### config.mk
export PLATFORM = ihp-sg13g2
export DESIGN_NAME = conv_bitserial_seq
export DESIGN_NICKNAME = d
export VERILOG_FILES = /design/src/rtl/conv_bitserial_seq.sv
export SDC_FILE = /design/constraint.sdc
export NUM_CORES = 1
export LEC_CHECK = 0
export BUFFER_PORTS_ARGS = -buffer_cell sg13g2_buf_4
export CORE_MARGIN = 20
export CORE_UTILIZATION = 25
export CTS_CLUSTER_SIZE = 8
export DETAILED_ROUTE_END_ITERATION = 6
export SLEW_MARGIN = 10
export SYNTH_ARGS = -nofsm -noshare
export SYNTH_HDL_FRONTEND = slang
export SYNTH_SLANG_ARGS = --single-unit
### constraint.sdc
create_clock -name clk -period 1.5 [get_ports clk]
set_input_delay 0.225 -clock clk [delete_from_list [all_inputs] [get_ports clk]]
set_output_delay 0.225 -clock clk [all_outputs]
set_load 0.01 [all_outputs]
### src/rtl/conv_bitserial_seq.sv
// Bit-serial sequencer for a 4-input, 2-bit-output LUT. It streams four activation
// words LSB-first into the LUT and sums the returned values, weighting each by 2^k.
module conv_bitserial_seq #(
    parameter int DATA_W = 8
) (
    input  logic                clk,
    input  logic                rst,
    input  logic                clear,
    input  logic                in_valid,
    output logic                in_ready,
    input  logic [DATA_W-1:0]   act_1,
    input  logic [DATA_W-1:0]   act_2,
    input  logic [DATA_W-1:0]   act_3,
    input  logic [DATA_W-1:0]   act_4,
    output logic                lut_bit1,
    output logic                lut_bit2,
    output logic                lut_bit3,
    output logic                lut_bit4,
    input  logic                lut_dout1,
    input  logic                lut_dout2,
    output logic                out_valid,
    input  logic                out_ready,
    output logic [DATA_W+1:0]   result,
    output logic                busy
);

    localparam int ACC_W = DATA_W + 2;
    localparam int CNT_W = (DATA_W > 1) ? $clog2(DATA_W) : 1;

    localparam logic [1:0] IDLE = 2'd0;
    localparam logic [1:0] RUN  = 2'd1;
    localparam logic [1:0] DONE = 2'd2;

    logic [1:0]              state;
    logic [3:0][DATA_W-1:0]  sr;
    logic [CNT_W-1:0]        cnt;
    logic [ACC_W-1:0]        acc;
    logic [3:0]              lut_bits;
    logic                    last;
    logic [ACC_W-1:0]        term;

    assign last = (cnt == CNT_W'(DATA_W - 1));
    assign term = ACC_W'({lut_dout2, lut_dout1}) << cnt;

    // lut_bits is its own register so the LUT inputs never glitch; it always holds
    // the bit-plane the accumulator will sample on the next edge.
    always_ff @(posedge clk or posedge rst) begin
        if (rst) begin
            state    <= IDLE;
            sr       <= '0;
            cnt      <= '0;
            acc      <= '0;
            lut_bits <= '0;
        end else if (clear) begin
            state    <= IDLE;
            sr       <= '0;
            cnt      <= '0;
            acc      <= '0;
            lut_bits <= '0;
        end else begin
            case (state)
                IDLE: begin
                    if (in_valid) begin
                        sr       <= {act_4, act_3, act_2, act_1};
                        lut_bits <= {act_4[0], act_3[0], act_2[0], act_1[0]};
                        cnt      <= '0;
                        acc      <= '0;
                        state    <= RUN;
                    end
                end
                RUN: begin
                    acc <= acc + term;
                    for (int i = 0; i < 4; i++) begin
                        sr[i] <= sr[i] >> 1;
                    end
                    if (last) begin
                        cnt      <= '0;
                        lut_bits <= '0;
                        state    <= DONE;
                    end else begin
                        cnt      <= cnt + 1'b1;
                        lut_bits <= {sr[3][1], sr[2][1], sr[1][1], sr[0][1]};
                    end
                end
                DONE: begin
                    if (out_ready) begin
                        state <= IDLE;
                    end
                end
                default: state <= IDLE;
            endcase
        end
    end

    assign in_ready  = (state == IDLE);
    assign out_valid = (state == DONE);
    assign busy      = (state != IDLE);
    assign result    = acc;
    assign lut_bit1  = lut_bits[0];
    assign lut_bit2  = lut_bits[1];
    assign lut_bit3  = lut_bits[2];
    assign lut_bit4  = lut_bits[3];

endmodule

Yosys cells after proc, flatten, opt, wreduce, memory -nomap -nowiden
Cells that the tools add are included.
{"block": "classes", "n_reduce_logical": 5, "muxes": 19, "n_shift": 1, "n_eq_ne": 6, "addsub": 2}
{"operator": "2-to-1 mux 32 bit", "n": 2}
{"operator": "one-hot mux 32 bit (2 select lines)", "n": 1}
{"operator": "2-to-1 mux 10 bit", "n": 2}
{"operator": "one-hot mux 10 bit (2 select lines)", "n": 1}
{"operator": "2-to-1 mux 4 bit", "n": 3}
{"operator": "adder 10 bit", "n": 1}
{"operator": "<< shifter 2 x 3 -> 10 bit", "n": 1}
{"operator": "2-to-1 mux 3 bit", "n": 3}
{"operator": "2-to-1 mux 2 bit", "n": 4}
{"operator": "one-hot mux 4 bit (2 select lines)", "n": 1}
{"operator": "inequality test 3 bit, second input constant", "n": 2}
{"operator": "one-hot mux 2 bit (3 select lines)", "n": 1}
{"operator": "one-hot mux 3 bit (2 select lines)", "n": 1}
{"operator": "adder 3 x 1 -> 3 bit, second input constant", "n": 1}
{"operator": "== test 3 bit, second input constant", "n": 1}
{"operator": "inequality test 3 x 2 -> 1 bit, second input constant", "n": 1}
{"operator": "AND reduction 3 bit", "n": 1}
{"operator": "nonzero test 3 bit", "n": 1}
{"operator": "== test 2 x 1 -> 1 bit, second input constant", "n": 1}
{"operator": "== test 2 bit, second input constant", "n": 1}
{"operator": "zero test 2 bit", "n": 1}
{"operator": "AND reduction 2 bit", "n": 1}
{"operator": "nonzero test 2 bit", "n": 1}
{"block": "totals", "regBits": 51, "out_inout_bits": 17}

Logic depth before layout (Yosys ltp)
Gate-level depths: netlist of run 1.
{"block": "logic_depth", "ltp_word": 4, "ltp_mapped": 10, "mapped_depth_nobuf": 9}

Worst setup path after synthesis of run 1
OpenSTA, ideal clock, no wires.
{"block": "synth_path", "path_kind": "register to register", "startpoint": "register cnt[0]", "endpoint": "register acc[8], in the netlist result[8]", "setup_time_ps": 132, "path_buffers": 1, "t_arrival_ps": 1294, "setup_slack_ps": 74, "stages_incl_launch_ff": 11, "t_required_ps": 1368, "path_cell_list": "dfrbpq_1 -> buf_16 -> nand3b_1 -> o21ai_1 -> a22oi_1 -> a21oi_2 -> nor4_1 -> nor3_2 -> nand2_2 -> mux2_1 -> nand4_1"}
{"block": "synth_between", "elab_chain_cells": 4}
{"item": "start: declaration", "line": "36", "source": "logic [CNT_W-1:0] cnt;"}
{"item": "start signal: assignment", "line": "81", "source": "cnt <= cnt + 1'b1;"}
{"item": "<< shifter 2 x 3 -> 10 bit", "line": "43", "source": "assign term = ACC_W'({lut_dout2, lut_dout1}) << cnt;"}
{"item": "adder 10 bit", "line": "72", "source": "acc <= acc + term;"}
{"item": "one-hot mux 10 bit (2 select lines)", "line": "61", "source": "case (state)"}
{"item": "2-to-1 mux 10 bit", "line": "54", "source": "end else if (clear) begin"}
{"item": "end signal: assignment", "line": "72"}
{"item": "end: declaration", "line": "37", "source": "logic [ACC_W-1:0] acc;"}
Every way passes these cells.
A chain may end at the register's enable or synchronous reset.

Worst setup path in the final report of run 1
Same ends and word-level chain as after synthesis.

==> out/results.ini, run 1 <==
[logic_synthesis]
syn_inst=364
ys_seq_elements=47
synth.distinct_cells=34
ys_seq_area_share_pct=42.6
yosys_warnings=1
postSynthAreaPerCell_um2=14.9
synthesis.area_um2=5410
synthFlopType=dfrbpq_1
synth_nets=403

[timing]
whs_ps=225
hold_viol=0
postLayoutSetupSlackWorst_ps=-2.35
final.period_utilization_pct=100
max_freq_mhz=666
finClkSkew_ps=3.64
slew_viol_final=0
period_minus_slack_ps=1500
setup_viol=1
rsz0062_at_grt=true
slew_headroom_pct=88.5
tightest_slew_ps=289
drv_fanout=0

[clocking]
root_buffer=buf_8
clk_latency_ps=170
cts.sinks=47
htreeDepth=3
cts_tree=built
clk_pin_slew_worst_paths_ps=30
clock_path_buffers=2
cts_hold_buf=0
cts_made_buffers=9

[drt]
drcViolationCount=0
detail-route-antenna-nets=0
wl_per_cell_um=24.9
drtIter0Drc=147
drt_first_pass_iters=4
wl_mm=11.9
via_per_inst=5.99
vias=2868

[power]
swShare_pct=17.5
clockPowerShare_pct=26.2
p_total_mw=2.90
p_comb_share_pct=11.3
power.switching_mw=0.506
power_frac_seq_pct=62.5
ir_drop_mv=4.00
power.internal_mw=2.39
pwr_density_cell_nw_per_um2=426
p_leak_nw=929

[layout]
drive_above_1_share_pct=21.5
antenna-diode-count=0
final_nets=519
syn2layout_area_growth_pct=25.9
design_area_um2=6810
fill_cells=1410

[floorplanning]
start_util_pct=25.6
core_area_um2=21100
die_w_um=187
dieArea_um2=35000
ios=56
die_h_um=187
nWellTaps=0
rows=38

[grt]
overflow=0
antenna_found_initial=0
grt_max_degree=9
grt_pass1_wl_mm=18.8
grt_pass1_vias=2882
grt_use_total_pct=4.70

[setup_path]
crit-reg2reg-launch=cnt[0]
crit_start=cnt[0]
worstPathArrival_ps=1540
r2r_setup_slack_ps=-2
cp_slowest_cell=dfrbpq_2
worstPathCellList=buf_1 > and2_2 > a22oi_1 > nand2b_1 > a21oi_2 > nor4_2 > nor3_2 > nand2_2 > mux2_1 > nand4_1
end_kind=flip-flop
criticalPathCategory=flip-flop to flip-flop
reg2reg_depth=10
critical_path.max_stage_delay_ps=220
cp-start-kind=flip-flop
crit_fanout=7
cp.required_ps=1540
reg2reg_to=result[8]
cp-endpoint=result[8]

[status]
failed_checks=setup timing
outcome=complete, but fails checks

[placement]
io_buffer_count=55
dpl.hpwl_mm=9.69
place_congestion=0.483
placed_cell_area_um2=6460
place_ws_ps=-68.6

[job]
cap_violations=0

[min_path]
hold_class=primary input to flip-flop

[power groups by stage]
stage | logic, mW | registers [mW] | clock network [mW]
2_1_floorplan | 0.181 | 1.82 | 0
3_3_place_gp | 0.317 | 1.82 | 0
3_5_place_dp | 0.323 | 1.83 | 0
4_1_cts | 0.325 | 1.81 | 0.782
5_1_grt | 0.365 | 1.82 | 0.826
6_report | 0.328 | 1.81 | 0.758
[metrics by stage]
stage,util (%),std cells,TNS (ps)
CTS,31.8,475,-0.878
floorplan,-,364,0
global placement,30.6,462,-1.39
finish,32.3,479,-2.35
global route,32.3,479,-443
detailed placement,30.6,462,-215
[cells in the mapped netlist (3+ instances only)]
library cell | number | area, um2
nand3b_1 | 8 | 102
nor3_1 | 28 | 254
nor2b_1 | 8 | 72.6
nor4_1 | 4 | 43.5
buf_1 | 17 | 123
a21o_1 | 30 | 381
or2_1 | 3 | 27.2
nand3_1 | 7 | 63.5
nor2_1 | 20 | 145
buf_4 | 5 | 72.6
nor3_2 | 3 | 49.0
a22oi_1 | 8 | 86.8
dfrbpq_1 | 47 | 2300
nand2_1 | 31 | 225
and2_1 | 32 | 290
o21ai_1 | 35 | 318
a21oi_2 | 5 | 72.6
nor4_2 | 3 | 65.3
nand2b_1 | 9 | 81.6
a21oi_1 | 34 | 308
inv_1 | 9 | 49.0
[routing by layer]
metal	wire length [um]	GRT usage [%]	vias to the layer above
Metal4	275	0	0
Metal5	0	0	-
Metal1	-	-	1541
Metal3	5070	7.11	49
Metal2	6600	12.2	1278
[cell type report]
| class | count | area (um2) | share of cell area [%] |
|---|---|---|---|
| Clock buffer | 9 | 212 | 3.12 |
| Clock inverter | 1 | 5.44 | 0.0799 |
| Inverter | 9 | 49.0 | 0.719 |
| Multi-Input combinational cell | 285 | 2860 | 42.0 |
| Sequential cell | 47 | 2310 | 33.9 |
| Timing Repair Buffer | 128 | 1380 | 20.2 |
[worst max-delay path, delay by kind of cell, from the launching register on]
kind / cells / cell delay, ps
buf+inv: 1 / 90
simple gates: 6 / 680
flops: 1 / 220
compound gates: 2 / 230
mux: 1 / 150
[cell usage in the layout (no fill, tap or decap), types with 11 or more instances in the layout]
master	count
and2_1	32
buf_8	11
o21ai_1	35
nor3_1	27
dfrbpq_1	45
buf_1	61
buf_4	55
nand2_1	30
nor2_1	18
a21oi_1	34
a21o_1	30
[logic make-up (layout without fill, tap and decap cells)]
family,count (synthesis),after routing,share of synthesized area (%)
compound gates,113,113,21.8
xor+xnor,1,1,0.268
buf+inv,32,147,5.37
flops,47,47,42.6
mux,3,3,1.04
simple gates,168,168,28.9
[sequential cells by signal, summed over array words and instances (netlist names)]
signal	cells
lut_bits	4
sr	28
cnt	3
state	2
result	10
[how the worst min path moves through the flow]
stage / startpoint / endpoint / slack (ps) / depth (start not counted)
3_3_place_gp: sr[15] / sr[15] / 270 / 2
2_1_floorplan: sr[15] / sr[15] / 260 / 2
4_1_cts: act_2[7] / sr[15] / 210 / 3
3_5_place_dp: sr[15] / sr[15] / 280 / 2
6_report: act_2[7] / sr[15] / 230 / 3
5_1_grt: act_2[7] / sr[15] / 220 / 3
[repair_timing]
action | CTS | global route
endpoints found under the hold margin | 0 | 0
setup buffers | 3 | 4
resized for setup | 5 | 10
pin swaps | 5 | 9
setup endpoints to repair | 4 | 6
(Power assumes the default switching activity.)
==> run 2: changes to the inputs <==
--- a/config.mk
+++ b/config.mk
@@ -7,9 +7,10 @@
 export LEC_CHECK = 0
 export BUFFER_PORTS_ARGS = -buffer_cell sg13g2_buf_4
 export CORE_MARGIN = 20
-export CORE_UTILIZATION = 25
+export CORE_UTILIZATION = 52
 export CTS_CLUSTER_SIZE = 8
 export DETAILED_ROUTE_END_ITERATION = 6
+export PLACE_DENSITY = 0.79
 export SLEW_MARGIN = 10
 export SYNTH_ARGS = -nofsm -noshare
 export SYNTH_HDL_FRONTEND = slang
==> out/results.ini, run 2 (synthesis gave the netlist of run 1 again) <==
[status]
outcome=complete, but fails checks
failed_checks=setup timing

[layout]
design_area_um2=6710
top_register=sr
final_common_cell=buf_4
final_cell_mix=buf_4 (64), buf_1 (63), dfrbpq_1 (43), o21ai_1 (35), a21oi_1 (34)
syn2layout_area_growth_pct=24.1
final_nets=521
drive_above_1_share_pct=21.0
antenna-diode-count=0
seq_area_um2=2310
largest_reg_flops=28
fill_cells=500
fin_cells=481
multiInputGateArea_um2=2840

[floorplanning]
die_w_um=142
ios=56
die_h_um=142
core_area_um2=10000
nWellTaps=0
rows=26
dieArea_um2=20200
start_util_pct=54.1

[grt]
overflow=0
grt_pass1_wl_mm=18.3
grt_max_degree=9
grt_use_total_pct=7.91
antenna_found_initial=0
grt_pass1_vias=2931

[clocking]
cts.sinks=47
root_buffer=buf_4
cts_tree=built
clock_path_buffers=2
clk_pin_slew_worst_paths_ps=50
htreeDepth=3
clk_latency_ps=230
cts_made_buffers=9
cts_hold_buf=0

[placement]
io_buffer_count=55
placed_cell_area_um2=6460
place_congestion=0.504
dp_cells=460
dpl.hpwl_mm=9.11
place_ws_ps=-51.0

[timing]
max_freq_mhz=666
slew_headroom_pct=90.3
setup_viol=1
tightest_slew_ps=244
period_minus_slack_ps=1500
tns_ps=-0.689
final.period_utilization_pct=100
slew_viol_final=0
hold_viol=0
finClkSkew_ps=5.31
drv_fanout=0
rsz0062_at_grt=true
postLayoutSetupSlackWorst_ps=-0.689

[setup_path]
crit_fanout=8
cp-start-kind=flip-flop
cp.required_ps=1610
criticalPathCategory=flip-flop to flip-flop
end_kind=flip-flop
worstPathArrival_ps=1610

[min_path]
hold_class=primary input to flip-flop

[drt]
via_per_inst=6.12
drcViolationCount=0
wl_mm=11.3
drtIter0Drc=260
drt_first_pass_iters=4
wl_per_cell_um=23.5
vias=2945
detail-route-antenna-nets=0

[power]
ir_drop_mv=5.34
pwr_density_cell_nw_per_um2=392
p_total_mw=2.63
p_leak_nw=248

[job]
cap_violations=0

run 2: changes by cell type in the layout (fill, tap and decap cells not counted), sizes merged:
| cell | previous run | this run |
|---|---|---|
| buf | 137 | 139 |
run 2: path summary, 6_finish.rpt:
| check | from | to | slack [ps] | depth (start not counted) |
|---|---|---|---|---|
| max in group asynchronous | rst | sr[31] | 820 | 3 |
| worst min-delay path | act_2[7] | sr[15] | 170 | 3 |
| worst max-delay path | cnt[1] | result[8] | -0.7 | 10 |
| worst max register to register | cnt[1] | result[8] | -0.7 | 10 |
| worst min register to register | sr[15] | sr[15] | 290 | 2 |
| min in group asynchronous | rst | result[1] | 380 | 2 |
run 2: routing by layer:
layer	vias to the layer above	wire length, um	track usage (%)
Metal2	1326	6280	21.4
Metal5	-	0	0
Metal3	69	4750	11.5
Metal4	0	261	0
Metal1	1550	-	-
run 2: repair_timing:
action	CTS	global route
setup endpoints to repair	4	6
pin swaps	2	14
setup buffers	1	10
hold endpoints to repair	0	0
gates resized for setup	3	6
run 2: through the flow:
| step | util, % | hold WS, ps |
|---|---|---|
| after global placement | 64.6 | 270 |
| after CTS | 66.1 | 160 |
| after floorplan | - | 261 |
| after global routing | 67.1 | 152 |
| after detailed placement | 64.6 | 278 |
| final | 67.1 | 166 |
run 2: power breakdown:
group	switching [mW]	internal, mW
clock	0.271	0.223
sequential	0.0274	1.78
combinational	0.166	0.163
run 2: area by class of cell:
cell class                      instances  area share (%)
Inverter                                9           0.730
Timing Repair Buffer                  130            20.5
Clock buffer                            9            1.95
Multi-Input combinational cell        285            42.3
Clock inverter                          1          0.0811
Sequential cell                        47            34.4
run 2: critical path, stage by stage, from the launching register on:
cell and delay [ps]:
dfrbpq_2 230, buf_2 110, nand3b_1 130, o21ai_1 70
a22oi_1 110, a21oi_2 160, nor4_2 80, nor3_2 160
nand2_2 100, mux2_1 140, nand4_1 90
